===== src/rtl/comb_equiv_sweeper_if.sv =====
// Bundle between the equivalence sweeper and its environment: stimulus
// vector out to the implementations, their outputs back, plus control and
// verdict signals.
interface comb_equiv_sweeper_if #(
    parameter int IN_W    = 4,
    parameter int NUM_IMP = 4
);
    logic                start;
    logic [IN_W-1:0]     vec;
    logic [NUM_IMP-1:0]  dut_out;
    logic                busy;
    logic                done;
    logic                pass;
    logic [IN_W:0]       mismatch_cnt;
    logic                fail_valid;
    logic [IN_W-1:0]     first_fail_vec;
    logic [NUM_IMP-1:0]  first_fail_bits;

    // Sweeper side.
    modport master (
        input  start, dut_out,
        output vec, busy, done, pass, mismatch_cnt,
               fail_valid, first_fail_vec, first_fail_bits
    );

    // Environment side: drives start and the implementation outputs.
    modport slave (
        output start, dut_out,
        input  vec, busy, done, pass, mismatch_cnt,
               fail_valid, first_fail_vec, first_fail_bits
    );
endinterface


===== src/rtl/comb_equiv_sweeper.sv =====
// Exhaustive-sweep equivalence checker. Walks vec from 0 to all-ones,
// holds each vector HOLD cycles, and on the last cycle of the hold window
// compares every implementation channel against channel 0.
//
// state | meaning
// ------+--------------------------------------------------------------
// IDLE  | after reset, waiting for start
// DRIVE | sweeping; vec presented, hold_cnt counts the settle window
// DONE  | verdict valid and held; start restarts the sweep
module comb_equiv_sweeper #(
    parameter int IN_W         = 4,
    parameter int NUM_IMP      = 4,
    parameter int HOLD         = 5,
    parameter int STOP_ON_FAIL = 0
) (
    input  logic                 clk,
    input  logic                 rst_n,
    comb_equiv_sweeper_if.master bus
);
    localparam int HW = (HOLD > 1) ? $clog2(HOLD) : 1;
    localparam logic [HW-1:0] HOLD_LAST = HW'(HOLD - 1);

    typedef enum logic [1:0] {IDLE, DRIVE, DONE} state_t;

    state_t              state_q, state_d;
    logic [IN_W-1:0]     vec_q;
    logic [HW-1:0]       hold_cnt;
    logic                busy_q, done_q, pass_q, fv_q;
    logic [IN_W:0]       cnt_q, cnt_next;
    logic [IN_W-1:0]     fvec_q;
    logic [NUM_IMP-1:0]  fbits_q, diff;
    logic                mismatch, cmp_edge, finish, start_sweep;

    // Compare decode and next-state selection.
    always_comb begin
        state_d     = state_q;
        diff        = bus.dut_out ^ {NUM_IMP{bus.dut_out[0]}};
        mismatch    = |diff;
        cmp_edge    = (state_q == DRIVE) && (hold_cnt == HOLD_LAST);
        finish      = cmp_edge &&
                      ((&vec_q) || ((STOP_ON_FAIL != 0) && mismatch));
        cnt_next    = mismatch ? cnt_q + (IN_W+1)'(1) : cnt_q;
        start_sweep = (state_q != DRIVE) && bus.start;
        case (state_q)
            IDLE:    if (bus.start) state_d = DRIVE;
            DRIVE:   if (finish)    state_d = DONE;
            DONE:    if (bus.start) state_d = DRIVE;
            default: state_d = IDLE;
        endcase
    end

    // State register.
    always_ff @(posedge clk or negedge rst_n) begin
        if (!rst_n) state_q <= IDLE;
        else        state_q <= state_d;
    end

    // Sweep datapath: vector/hold counters and verdict statistics.
    always_ff @(posedge clk or negedge rst_n) begin
        if (!rst_n) begin
            vec_q    <= '0;
            hold_cnt <= '0;
            busy_q   <= 1'b0;
            done_q   <= 1'b0;
            pass_q   <= 1'b0;
            cnt_q    <= '0;
            fv_q     <= 1'b0;
            fvec_q   <= '0;
            fbits_q  <= '0;
        end else if (start_sweep) begin
            vec_q    <= '0;
            hold_cnt <= '0;
            busy_q   <= 1'b1;
            done_q   <= 1'b0;
            pass_q   <= 1'b0;
            cnt_q    <= '0;
            fv_q     <= 1'b0;
            fvec_q   <= '0;
            fbits_q  <= '0;
        end else if (state_q == DRIVE) begin
            if (cmp_edge) begin
                hold_cnt <= '0;
                cnt_q    <= cnt_next;
                if (mismatch && !fv_q) begin
                    fv_q    <= 1'b1;
                    fvec_q  <= vec_q;
                    fbits_q <= diff;
                end
                if (finish) begin
                    busy_q <= 1'b0;
                    done_q <= 1'b1;
                    pass_q <= (cnt_next == '0);
                end else begin
                    vec_q <= vec_q + IN_W'(1);
                end
            end else begin
                hold_cnt <= hold_cnt + HW'(1);
            end
        end
    end

    assign bus.vec             = vec_q;
    assign bus.busy            = busy_q;
    assign bus.done            = done_q;
    assign bus.pass            = pass_q;
    assign bus.mismatch_cnt    = cnt_q;
    assign bus.fail_valid      = fv_q;
    assign bus.first_fail_vec  = fvec_q;
    assign bus.first_fail_bits = fbits_q;
endmodule

===== src/flat_wrapper.sv =====
// flat-port wrapper written by rule: the top's interface ports become plain ports
module comb_equiv_sweeper_flat 
#(
    parameter int IN_W         = 4,
    parameter int NUM_IMP      = 4,
    parameter int HOLD         = 5,
    parameter int STOP_ON_FAIL = 0
)
  (clk, rst_n, bus_start, bus_dut_out, bus_vec, bus_busy, bus_done, bus_pass, bus_mismatch_cnt, bus_fail_valid, bus_first_fail_vec, bus_first_fail_bits);
  comb_equiv_sweeper_if #(.IN_W(IN_W), .NUM_IMP(NUM_IMP)) bus_i ();
  input  logic clk;
  input  logic rst_n;
  input wire logic [$bits(bus_i.start)-1:0] bus_start;
  input wire logic [$bits(bus_i.dut_out)-1:0] bus_dut_out;
  output wire logic [$bits(bus_i.vec)-1:0] bus_vec;
  output wire logic [$bits(bus_i.busy)-1:0] bus_busy;
  output wire logic [$bits(bus_i.done)-1:0] bus_done;
  output wire logic [$bits(bus_i.pass)-1:0] bus_pass;
  output wire logic [$bits(bus_i.mismatch_cnt)-1:0] bus_mismatch_cnt;
  output wire logic [$bits(bus_i.fail_valid)-1:0] bus_fail_valid;
  output wire logic [$bits(bus_i.first_fail_vec)-1:0] bus_first_fail_vec;
  output wire logic [$bits(bus_i.first_fail_bits)-1:0] bus_first_fail_bits;
  assign bus_i.start = bus_start;
  assign bus_i.dut_out = bus_dut_out;
  assign bus_vec = bus_i.vec;
  assign bus_busy = bus_i.busy;
  assign bus_done = bus_i.done;
  assign bus_pass = bus_i.pass;
  assign bus_mismatch_cnt = bus_i.mismatch_cnt;
  assign bus_fail_valid = bus_i.fail_valid;
  assign bus_first_fail_vec = bus_i.first_fail_vec;
  assign bus_first_fail_bits = bus_i.first_fail_bits;
  comb_equiv_sweeper #(.IN_W(IN_W), .NUM_IMP(NUM_IMP), .HOLD(HOLD), .STOP_ON_FAIL(STOP_ON_FAIL)) u_core (.clk(clk), .rst_n(rst_n), .bus(bus_i));
endmodule

===== config.mk =====
export PLATFORM = asap7
export DESIGN_NAME = comb_equiv_sweeper_flat
export DESIGN_NICKNAME = d
export VERILOG_FILES = /design/src/rtl/comb_equiv_sweeper_if.sv /design/src/rtl/comb_equiv_sweeper.sv /design/src/flat_wrapper.sv
export SDC_FILE = /design/constraint.sdc
export NUM_CORES = 1
export LEC_CHECK = 0
export ABC_AREA = 1
export BUFFER_PORTS_ARGS = -buffer_cell BUFx2_ASAP7_75t_R
export CAP_MARGIN = 20
export CELL_PAD_IN_SITES_DETAIL_PLACEMENT = 1
export CELL_PAD_IN_SITES_GLOBAL_PLACEMENT = 2
export CORE_MARGIN = 1
export CORE_UTILIZATION = 33
export CORNER = TC
export DETAILED_ROUTE_END_ITERATION = 16
export PLACE_DENSITY = 0.88
export SLEW_MARGIN = 40
export SYNTH_ARGS = -nofsm -noshare
export SYNTH_HDL_FRONTEND = slang
export SYNTH_SLANG_ARGS = --single-unit

===== constraint.sdc =====
# times in ps, capacitances in fF
create_clock -name clk -period 248 [get_ports clk]
set_input_delay 74.4 -clock clk [delete_from_list [all_inputs] [get_ports clk]]
set_output_delay 74.4 -clock clk [all_outputs]
set_load 1 [all_outputs]

Word level (Yosys, flattened, before mapping). Index checks and enable logic that the tools add are counted.

Add/subtract/negate cells: 3. Eq/ne operators: 7. Mux-type cells: 38. Bitwise gates (word level): 1. Reductions and logical operators: 19.

Operators by type and width (count): 4-bit two-way mux (12); 5-bit two-way mux (4); 1-bit two-way mux (16); 3-bit two-way mux (3); 3-bit AND reduction (3); 2-bit nonzero test (4); 2-bit by 1-bit != test with 1-bit output (second input constant) (3); 5-bit by 1-bit adder with 5-bit output (second input constant) (1); 5-bit logical NOT (1); 4-bit by 1-bit adder with 4-bit output (second input constant) (1); 1-bit logical AND (4); 2-bit two-way mux (2); 2-bit one-hot mux with 2 select lines (1); 2-bit AND reduction (2); 4-bit AND reduction (1); 4-bit OR reduction (1); 4-bit XOR (1); 3-bit by 1-bit adder with 3-bit output (second input constant) (1); 3-bit equality test (second input constant) (1); 2-bit by 1-bit equality test with 1-bit output (second input constant) (1); 2-bit equality test (second input constant) (1); 2-bit logical NOT (1); 2-bit != test (second input constant) (1); 2-bit OR reduction (1); 1-bit logical NOT (1).

Register bits after elaboration: 26. Output and inout bits: 21. Logic and storage cells: 78.

Logic depth before layout (Yosys ltp). Gate-level depths: netlist (run 1).

Depth in word-level cells: 8. Depth in mapped cells: 8. Depth with buffers taken out: 8.

Worst setup path before layout (run 1). OpenSTA, ideal clock, no wires.

Kind: input to register. Start: input port bus_dut_out[0]. End: register u_core.fbits_q[1] (netlist: u_core.bus.first_fail_bits[1]). Arrival time: 238.7 ps. Required time: 221.1 ps. Path slack: -17.7 ps. Cell stages on the path: 8. Buffers on the path: 2. Cells stage by stage: XOR2x2 -> NOR2x2 -> NAND2x2 -> AND3x1 -> BUFx6f -> OR2x2 -> BUFx6f -> OAI21x1.

Word-level cells in the longest chain between the ends: 5. Elaborated cells on any way between the ends: 9. Those cells by class: mux: 4; bitwise: 1; reduce/logical: 4.

Ends and longest elaborated chain: from (decl) (line flat_wrapper.sv:14) `input wire logic [$bits(bus_i.dut_out)-1:0] bus_dut_out;`; 4-bit XOR * (line comb_equiv_sweeper.sv:37) `diff = bus.dut_out ^ {NUM_IMP{bus.dut_out[0]}};`; 4-bit OR reduction / 4-bit two-way mux (equally long branches) (line comb_equiv_sweeper.sv:38, comb_equiv_sweeper.sv:84); 1-bit logical AND / 4-bit two-way mux (equally long branches) (line comb_equiv_sweeper.sv:84, comb_equiv_sweeper.sv:81); 2-bit nonzero test (no source line) / 4-bit two-way mux (equally long branches); 3-bit AND reduction (no source line) / 4-bit two-way mux (equally long branches); to (signal assigned) (line comb_equiv_sweeper.sv:87) `fbits_q <= diff;`; to (decl) (line comb_equiv_sweeper.sv:31) `logic [NUM_IMP-1:0] fbits_q, diff;`.

Mark *: on every way between the ends. The rest lies on a longest branch, timed or not. The select of a mux whose other input is x is not followed. A chain may end at the register's enable or synchronous reset.

Final worst setup path (run 1).
Start: register u_core.vec_q[2] (netlist: u_core.bus.vec[2]). End: output port bus_vec[2].

RTL lines: from (decl) (line comb_equiv_sweeper.sv:26) `logic [IN_W-1:0] vec_q;`; from (signal assigned) (line comb_equiv_sweeper.sv:94) `vec_q <= vec_q + IN_W'(1);`; to (decl) (line flat_wrapper.sv:15) `output wire logic [$bits(bus_i.vec)-1:0] bus_vec;`.

No word-level cell between the ends.

==> metrics.csv, run 1 <==
metric,value,unit
status,"finished, violations left",
violated checks,setup timing,
maximum clock rate,4010,MHz
core area,62.15,µm²
Routed WL per cell,1.385,µm
initial DRC count,27,
detailed placement HPWL,324.1,µm
"Period Utilization, post-route",100.6,%
Compound-Gate Fraction of Synth Area,18.79,%
TritonCTS clock tree,built,
gr usage total,5.259,%
"commonest non-fill, non-tap cells in the layout","41 x BUFx3, 27 x BUFx2, 25 x DFFASRHQNx1, 25 x TIEHIx1, 24 x INVx1",
Initial Util,33.83,%
1st-pass router iterations,2,
Bufs on Longest Clock Path,2,
Sink Count,25,
Die Y,9.981,µm
worst-skew pair later-pin latency,50,ps
largest family of logic cells by synthesized area,simple AND/OR/NAND/NOR gates,
startpoint types,flop,
distinct cell type count after synthesis,27,
Final min period,249.4,ps
post-synth top area share,45.08,%
"slowest stage cell, crit path",DFFASRHQNx1,
Routed Antenna Nets,0,
R2R Path End,u_core.bus.vec[1],
Post-route DRC,0,
YS warnings,1,
ant diodes,0,
H-tree depth,1,
Final Cell Area,29.92,µm²
Area after DPL,27.25,µm²
critical path cell sequence,"INVx1, BUFx3, BUFx6f",
"Cell Area, Synth",21.02,µm²
GR Overflow Total,0,
min-delay worst type,input pin to asynchronous set/reset pin,
final net count,251,
vias in the first global route,1589,
first-pass GRT wire length,684,µm
Layout Utilization,48.14,%
required time worst endpoint,174,ps
final hold viol count,0,
post-synth top area cell,DFFASRHQNx1,
die area,99.62,µm²
clk slew on worst S/H paths,44,ps
Worst R2R Start,u_core.state_q[1],
I/O Buffers,26,
register area,9.477,µm²
leak pwr,24.71,nW
RSZ-0062 raised after global routing,true,
routability cong.,0.5055,
max-cap violations,0,
vias per cell,5.209,
post-synthesis simple-gate area fraction,21.64,%
Setup CP Type,flop to output pin,
final setup margin,-1.375,ps
Worst EP arrival,175,ps
crit end category,output pin,
pwr dens,18930,mW/mm²
"Area growth, synth to finish",42.30,%
Yosys reg bits,25,
R2R Setup Slk,7,ps
area of the multi-input gates,9.739,µm²
worst-path fanout max,2,
std cell rows,29,
"IR drop worst, VDD",3.674,mV
R2R depth,6,
cts hold-fix bufs,0,
xor and xnor area share after synthesis,5.340,%
Layout Skew,4.446,ps
Slew @ Worst Pin,121.7,ps
Vias,1568,
Mapped Avg Cell Area,0.1411,µm²
Slew Limit Fails,0,
share of layout cells above drive strength 1,41.98,%
Adder-Cell Fraction of Synth Area,0,%
Worst path max stage delay,71,ps
pin count of the biggest net entering global routing,26,
I/O pin count,28,
fillers,442,
total CTS buffers,3,
"commonest non-fill, non-tap cell in the layout",BUFx3,
Die Wd,9.981,µm
Root Driver,BUFx2,
ranking of synthesized cells by area,"DFFASRHQNx1 45%, OAI21x1 8.3%, NAND2x1 7.1%",
worst rel slew slack,61.97,%
final setup vio count,1,
register area share after synthesis,45.08,%
Post-Route WL,417,µm
Mapped Cells,149,
[through the flow]
step / setup TNS (ps) / instances / hold WS [ps] / total power [mW] / setup slack, ps
5_1_grt: -22.06 / 301 / 31.00 / 0.5901 / -10.31
3_5_place_dp: -201.7 / 275 / 56.87 / 0.4451 / -24.02
3_3_place_gp: -181.9 / 275 / 56.60 / 0.4406 / -23.97
6_report: -1.375 / 301 / 30.51 / 0.5662 / -1.375
2_1_floorplan: -136.3 / 173 / 53.24 / 0.3636 / -16.25
4_1_cts: -3.141 / 289 / 33.78 / 0.5324 / -2.272
[cell families after synthesis]
logic type      Yosys count
compound gates           35
buf+inv                  35
other cells               2
simple gates             45
flops                    25
xor+xnor                  7
[report_power, final]
group	switching, mW	internal (mW)	leakage (nW)
combinational	0.156	0.177	20.5
clock	0.0370	0.0166	0.273
sequential	0.0290	0.151	3.98
[critical path, delay by kind of cell, from the launching register on]
family                 cells  cell delay [ps]
flip-flops                 1               71
buffers and inverters      3               53
[metal layers]
metal / up-vias / GRT usage, % / routed length (µm)
M1: 632 / - / -
M2: 872 / 11.20 / 164
M3: 47 / 11.12 / 217
M4: 17 / 1.520 / 24
M5: 0 / 1.628 / 11
M6: 0 / 0 / 0
M7: - / 0 / 0
[state kept, by name, indices dropped and copies added (netlist names)]
register,flops
u_core.bus.done,1
u_core.hold_cnt,3
u_core.bus.mismatch_cnt,5
u_core.bus.first_fail_bits,3
u_core.bus.fail_valid,1
u_core.bus.busy,1
u_core.bus.first_fail_vec,4
u_core.bus.pass,1
u_core.state_q,2
u_core.bus.vec,4
[how the worst max path moves through the flow]
| stage | from | end | slack [ps] |
|---|---|---|---|
| finish | u_core.bus.vec[2] | bus_vec[2] | -1 |
| CTS | u_core.bus.vec[2] | bus_vec[2] | -2 |
| global placement | bus_dut_out[0] | u_core.bus.pass | -24 |
| global route | u_core.bus.vec[2] | bus_vec[2] | -10 |
| detailed placement | bus_dut_out[0] | u_core.bus.pass | -24 |
| floorplan | bus_dut_out[0] | u_core.bus.first_fail_bits[1] | -16 |
[Yosys cell counts]
master	count
INVx1	30
DFFASRHQNx1	25
INVx5	1
AO22x1	2
BUFx6f	2
NAND2x1	17
OR3x1	3
OA21x2	5
AOI21x1	2
NAND2x2	1
OAI22x1	2
NAND3x1	4
OAI21x1	15
NOR3x2	1
NOR2x2	1
BUFx2	1
AND3x1	6
AO21x1	5
AND2x2	3
XNOR2x2	3
INVx2	1
TIELOx1	1
NOR2x1	8
OR2x2	1
XOR2x2	4
TIEHIx1	1
AO32x1	4
[what timing repair did]
action	in CTS	in global routing
setup buffers	11	12
endpoints found under the hold margin	0	0
pin swaps	0	1
endpoints found under the setup margin	10	20
resized for setup	9	7
cloned	0	0
[cell type report]
class,count,share of cell area [%]
inverters,32,5.312
multi-input cells,87,32.55
tie cells,26,3.801
clock buffers,4,0.9747
flip-flops and latches,25,31.68
well taps,58,5.653
repair buffers,69,20.03
Note: power is estimated with default switching activity, not from simulation.
==> inputs of run 2 (changes only) <==
- ABC_AREA: 1 -> unset
- CORE_UTILIZATION: 33 -> 34
- CTS_CLUSTER_SIZE: unset -> 40
- PLACE_DENSITY: 0.88 -> 0.9
==> run 2 against run 1 <==
Against the previous run:
- the run still ends with setup timing unresolved
- register-to-register slack lost 16 ps
- clock skew grew 0.22 ps
- global-route usage grew 0.58 points
- design area grew 0.54%
- critical path depth grew 4
- hold slack gained 2.3 ps
- non-clock buffer count grew 2
- clock-buffer cell count is the same
- sequential power is essentially flat
- synthesized area grew 3.0%
- via count grew 6.4%
- largest cell class unchanged
- largest power group unchanged
==> metrics.csv, run 2 <==
metric,value,unit
status,"finished, violations left",
violated checks,setup timing,
Vias,1669,
critical path cell sequence,"INVx1, OR4x1, BUFx3, OR4x1, INVx1, BUFx3, AOI221x1",
GR Overflow Total,0,
ranking of synthesized cells by area,"DFFASRHQNx1 44%, OAI21x1 8.1%, INVx1 5.3%",
RSZ-0062 raised after global routing,true,
P_int,0.3753,mW
fillers,459,
ys async rst share,100.0,%
Root Driver,BUFx2,
Commonest cells post-synth,"26 x INVx1, 25 x DFFASRHQNx1, 15 x OAI21x1, 13 x OR3x1, 11 x AO21x1",
Seq pwr share,30.1,%
vias in the first global route,1615,
"Cell Area, Synth",21.65,µm²
Final min period,257.5,ps
Bufs on Longest Clock Path,2,
clock share of power,8.8,%
max reg flops,5,
register area share after synthesis,43.77,%
Yosys reg bits,25,
post-synth top area cell,DFFASRHQNx1,
Worst path max stage delay,68,ps
detailed placement HPWL,339.7,µm
"commonest non-fill, non-tap cells in the layout","47 x BUFx3, 25 x DFFASRHQNx1, 25 x TIEHIx1",
Post-route DRC,0,
I/O pin count,28,
share of layout cells above drive strength 1,44.86,%
I/O Buffers,26,
Critical Path Stages,7,
crit end category,flop,
H-tree depth,1,
final net count,251,
final setup margin,-9.471,ps
final setup vio count,13,
most numerous cell in the Yosys netlist,INVx1,
"IR drop worst, VDD",3.730,mV
top_reg_cell synth,DFFASRHQNx1,
clk slew on worst S/H paths,43,ps
leak pwr,24.51,nW
startpoint types,flop,
Area after DPL,27.99,µm²
switch share,38.06,%
Post-Route WL,456,µm
Net Switching,0.2306,mW
"Area growth, synth to finish",38.92,%
Crit path max-delay family,simple AND/OR/NAND/NOR gates,
"commonest non-fill, non-tap cell in the layout",BUFx3,
ant diodes,0,
first-pass GRT wire length,737,µm
pwr dens,20140,mW/mm²
Worst EP arrival,304,ps
TritonCTS clock tree,built,
std cell rows,29,
Routed Antenna Nets,0,
Sink Count,25,
total CTS buffers,3,
Initial Util,34.83,%
max-cap violations,0,
initial DRC count,17,
R2R depth,7,
core area,62.15,µm²
1st-pass router iterations,2,
vias per cell,5.545,
Layout Utilization,48.39,%
gr usage total,5.838,%
post-synth top area share,43.77,%
Die Y,9.979,µm
Layout Skew,4.670,ps
worst-path fanout max,9,
YS warnings,1,
Routed WL per cell,1.515,µm
Final Cell Area,30.08,µm²
min-delay worst type,input pin to asynchronous set/reset pin,
"slowest stage cell, crit path",DFFASRHQNx1,
Slew Limit Fails,0,
Mapped Cells,154,
distinct cell type count after synthesis,31,
Slew @ Worst Pin,113.1,ps
Final Non-Filler Cells,301,
Setup CP Type,flop to flop,
"Period Utilization, post-route",103.8,%
Bufs and invs on worst path,4,
Die Wd,9.979,µm
Logic pwr share,61.1,%
maximum clock rate,3884,MHz
die area,99.58,µm²
worst rel slew slack,64.66,%
pin count of the biggest net entering global routing,26,
worst-skew pair later-pin latency,51,ps
required time worst endpoint,295,ps
Mapped Avg Cell Area,0.1406,µm²
final hold viol count,0,
Setup TNS Final,-68.27,ps
routability cong.,0.4875,
Inst Count DP,281,
## run 2: cells by family after synthesis
family / count (synthesis) / synth area share, %
simple gates: 44 / 21.01
other cells: 2 / 0.4040
xor+xnor: 5 / 3.704
flops: 25 / 43.77
buf+inv: 36 / 9.966
compound gates: 42 / 21.14
## run 2: worst paths after layout
| check | start | end | slack (ps) |
|---|---|---|---|
| max | u_core.state_q[1] | u_core.bus.vec[2] | -9 |
| min | rst_n | u_core.bus.first_fail_bits[2] | 33 |
| max reg2reg | u_core.state_q[1] | u_core.bus.vec[2] | -9 |
| min reg2reg | u_core.bus.done | u_core.bus.done | 54 |
| max in group asynchronous | rst_n | u_core.bus.mismatch_cnt[4] | 187 |
| min in group clk | bus_start | u_core.state_q[0] | 43 |
## run 2: stage by stage
step                      hold WS, ps  setup WS (ps)  total power [mW]
after floorplan                 53.24         -35.67            0.4175
after global placement          56.39         -23.00            0.4997
after detailed placement        56.90         -25.42            0.5046
after CTS                       33.25         -8.166            0.5922
after global routing            33.12         -19.16            0.6314
final                           32.81         -9.471            0.6059
## run 2: power by group through the flow
stage / logic, mW / registers (mW) / clock network [mW]
6_report: 0.370 / 0.183 / 0.0532
5_1_grt: 0.388 / 0.186 / 0.0572
4_1_cts: 0.356 / 0.183 / 0.0535
3_5_place_dp: 0.314 / 0.190 / 0
3_3_place_gp: 0.310 / 0.189 / 0
2_1_floorplan: 0.225 / 0.192 / 0
## run 2: layout make-up
cell class | instances | area (µm²) | area share (%)
multi-input combinational | 91 | 10.06 | 33.45
sequential | 25 | 9.477 | 31.51
tap | 58 | 1.691 | 5.623
timing repair buffer | 71 | 6.153 | 20.46
clock buffer | 4 | 0.2916 | 0.9695
inverter | 26 | 1.268 | 4.217
tie | 26 | 1.137 | 3.781
## run 2: repair_timing
item	CTS	global route
setup buffers	12	4
gates cloned	0	0
hold buffers	0	0
gates resized for setup	5	12
pin swaps	3	3
setup endpoints to repair	25	25
## run 2: layer usage
metal  GRT usage [%]  vias up  routed length, µm
M2             12.69      927                169
M1                 -      662                  -
M3             11.66       65                235
M4             1.684       15                 35
M7                 0        -                  0
M5             2.442        0                 16
M6                 0        0                  0
## run 2: worst reg2reg max path, stage by stage (launching register included)
cell and delay, ps:
DFFASRHQNx1 68, INVx1 16, OR4x1 44, BUFx3 33, OR4x1 41, INVx1 15
BUFx3 20, AOI221x1 16
==> inputs of run 3 (changes only) <==
- SKIP_CTS_REPAIR_TIMING: unset -> 1
- SKIP_LAST_GASP: unset -> 1
==> run 3 against run 2 <==
Against the previous run:
- the run still ends with setup timing unresolved
- fmax rose by 0.51%
- utilization rose by 0.30 points
- sequential power barely moved
- sequential cell count did not move
- sequential share of layout area fell by 0.20 points
- global-route usage fell by 0.27 points
- critical path depth fell by 1
- power rose by 1.7%
- largest power group unchanged
- critical endpoint is now u_core.bus.vec[0]
==> metrics.csv, run 3 (synthesized netlist as in run 2, its figures left out) <==
metric,value,unit
initial DRC count,12,
Area after DPL,27.99,µm²
H-tree depth,1,
Worst Setup SP,u_core.hold_cnt[0],
detailed placement HPWL,339.7,µm
Vias,1677,
status,"finished, violations left",
first-pass GRT wire length,706,µm
Bufs on Longest Clock Path,2,
Tot Pwr,0.6162,mW
required time worst endpoint,287,ps
worst rel slew slack,65.03,%
leak pwr,24.64,nW
max-cap violations,0,
worst-skew pair later-pin latency,50,ps
Die Wd,9.979,µm
"IR drop worst, VDD",4.290,mV
maximum clock rate,3904,MHz
worst-path fanout max,5,
TritonCTS clock tree,built,
"Area growth, synth to finish",39.80,%
Die Y,9.979,µm
Layout Skew,4.117,ps
Worst R2R Start,u_core.hold_cnt[0],
ant diodes,0,
"Period Utilization, post-route",103.3,%
crit end category,flop,
Post-route DRC,0,
total CTS buffers,3,
1st-pass router iterations,3,
startpoint types,flop,
min-delay worst type,input pin to asynchronous set/reset pin,
Sink Count,25,
vias in the first global route,1551,
routability cong.,0.4875,
I/O pin count,28,
final setup vio count,11,
final setup margin,-8.170,ps
critical path cell sequence,"NAND2x2, OR4x1, OR5x1, BUFx3, AOI21x1, AO21x1",
core area,62.15,µm²
GR Overflow Total,0,
Slew @ Worst Pin,111.9,ps
max reg flops,5,
Routed WL per cell,1.469,µm
violated checks,setup timing,
Final Cell Area,30.27,µm²
Setup CP Type,flop to flop,
Post-Route WL,445,µm
RSZ-0062 raised after global routing,true,
die area,99.58,µm²
"commonest non-fill, non-tap cells in the layout","51 x BUFx3, 25 x DFFASRHQNx1, 25 x TIEHIx1",
vias per cell,5.535,
share of layout cells above drive strength 1,45.71,%
pwr dens,20360,mW/mm²
std cell rows,29,
Crit path max-delay family,simple AND/OR/NAND/NOR gates,
I/O Buffers,26,
Routed Antenna Nets,0,
Final min period,256.2,ps
"commonest non-fill, non-tap cell in the layout",BUFx3,
gr usage total,5.570,%
pin count of the biggest net entering global routing,26,
Worst EP arrival,296,ps
final hold viol count,0,
Root Driver,BUFx2,
"slowest stage cell, crit path",DFFASRHQNx1,
Worst path max stage delay,76,ps
Bufs and invs on worst path,1,
clk slew on worst S/H paths,43,ps
final net count,253,
Initial Util,34.83,%
fillers,450,
Slew Limit Fails,0,
==> run 3: layer usage <==
metal | wire length (µm) | GRT usage (%) | vias to the layer above
M6 | 0 | 0 | 0
M3 | 225 | 10.96 | 69
M2 | 165 | 12.13 | 927
M4 | 38 | 1.684 | 15
M5 | 16 | 2.442 | 0
M7 | 0 | 0 | -
M1 | - | - | 666
==> run 3: where the power goes <==
part           internal, mW  switching, mW
combinational         0.210          0.169
sequential            0.157         0.0264
clock                0.0165         0.0365
total                 0.384          0.232
==> run 3: stage by stage <==
stage	util [%]	setup WS, ps	TNS [ps]	std cells	hold WS (ps)
2_1_floorplan	-	-35.67	-349.7	178	53.24
3_3_place_gp	45.04	-23.00	-204.5	281	56.39
3_5_place_dp	45.04	-25.42	-249.3	281	56.90
4_1_cts	45.51	-19.57	-217.2	285	33.25
5_1_grt	48.70	-15.52	-148.9	303	33.08
6_report	48.70	-8.170	-25.02	303	32.35
==> run 3: layout make-up <==
cell class	count	area, µm²	area share [%]
multi-input cells	91	10.06	33.24
flip-flops and latches	25	9.477	31.31
repair buffers	73	6.328	20.91
well taps	58	1.691	5.588
inverters	26	1.283	4.239
tie cells	26	1.137	3.757
clock buffers	4	0.2916	0.9634
==> run 3: final timing paths <==
path                                                 end  slack [ps]  cells after the start
max                                    u_core.bus.vec[0]          -8                      6
max reg2reg                            u_core.bus.vec[0]          -8                      6
max in group asynchronous     u_core.bus.mismatch_cnt[0]         188                      1
min                        u_core.bus.first_fail_bits[2]          32                      1
min in group clk                       u_core.state_q[0]          44                      2
min reg2reg                              u_core.bus.done          53                      1
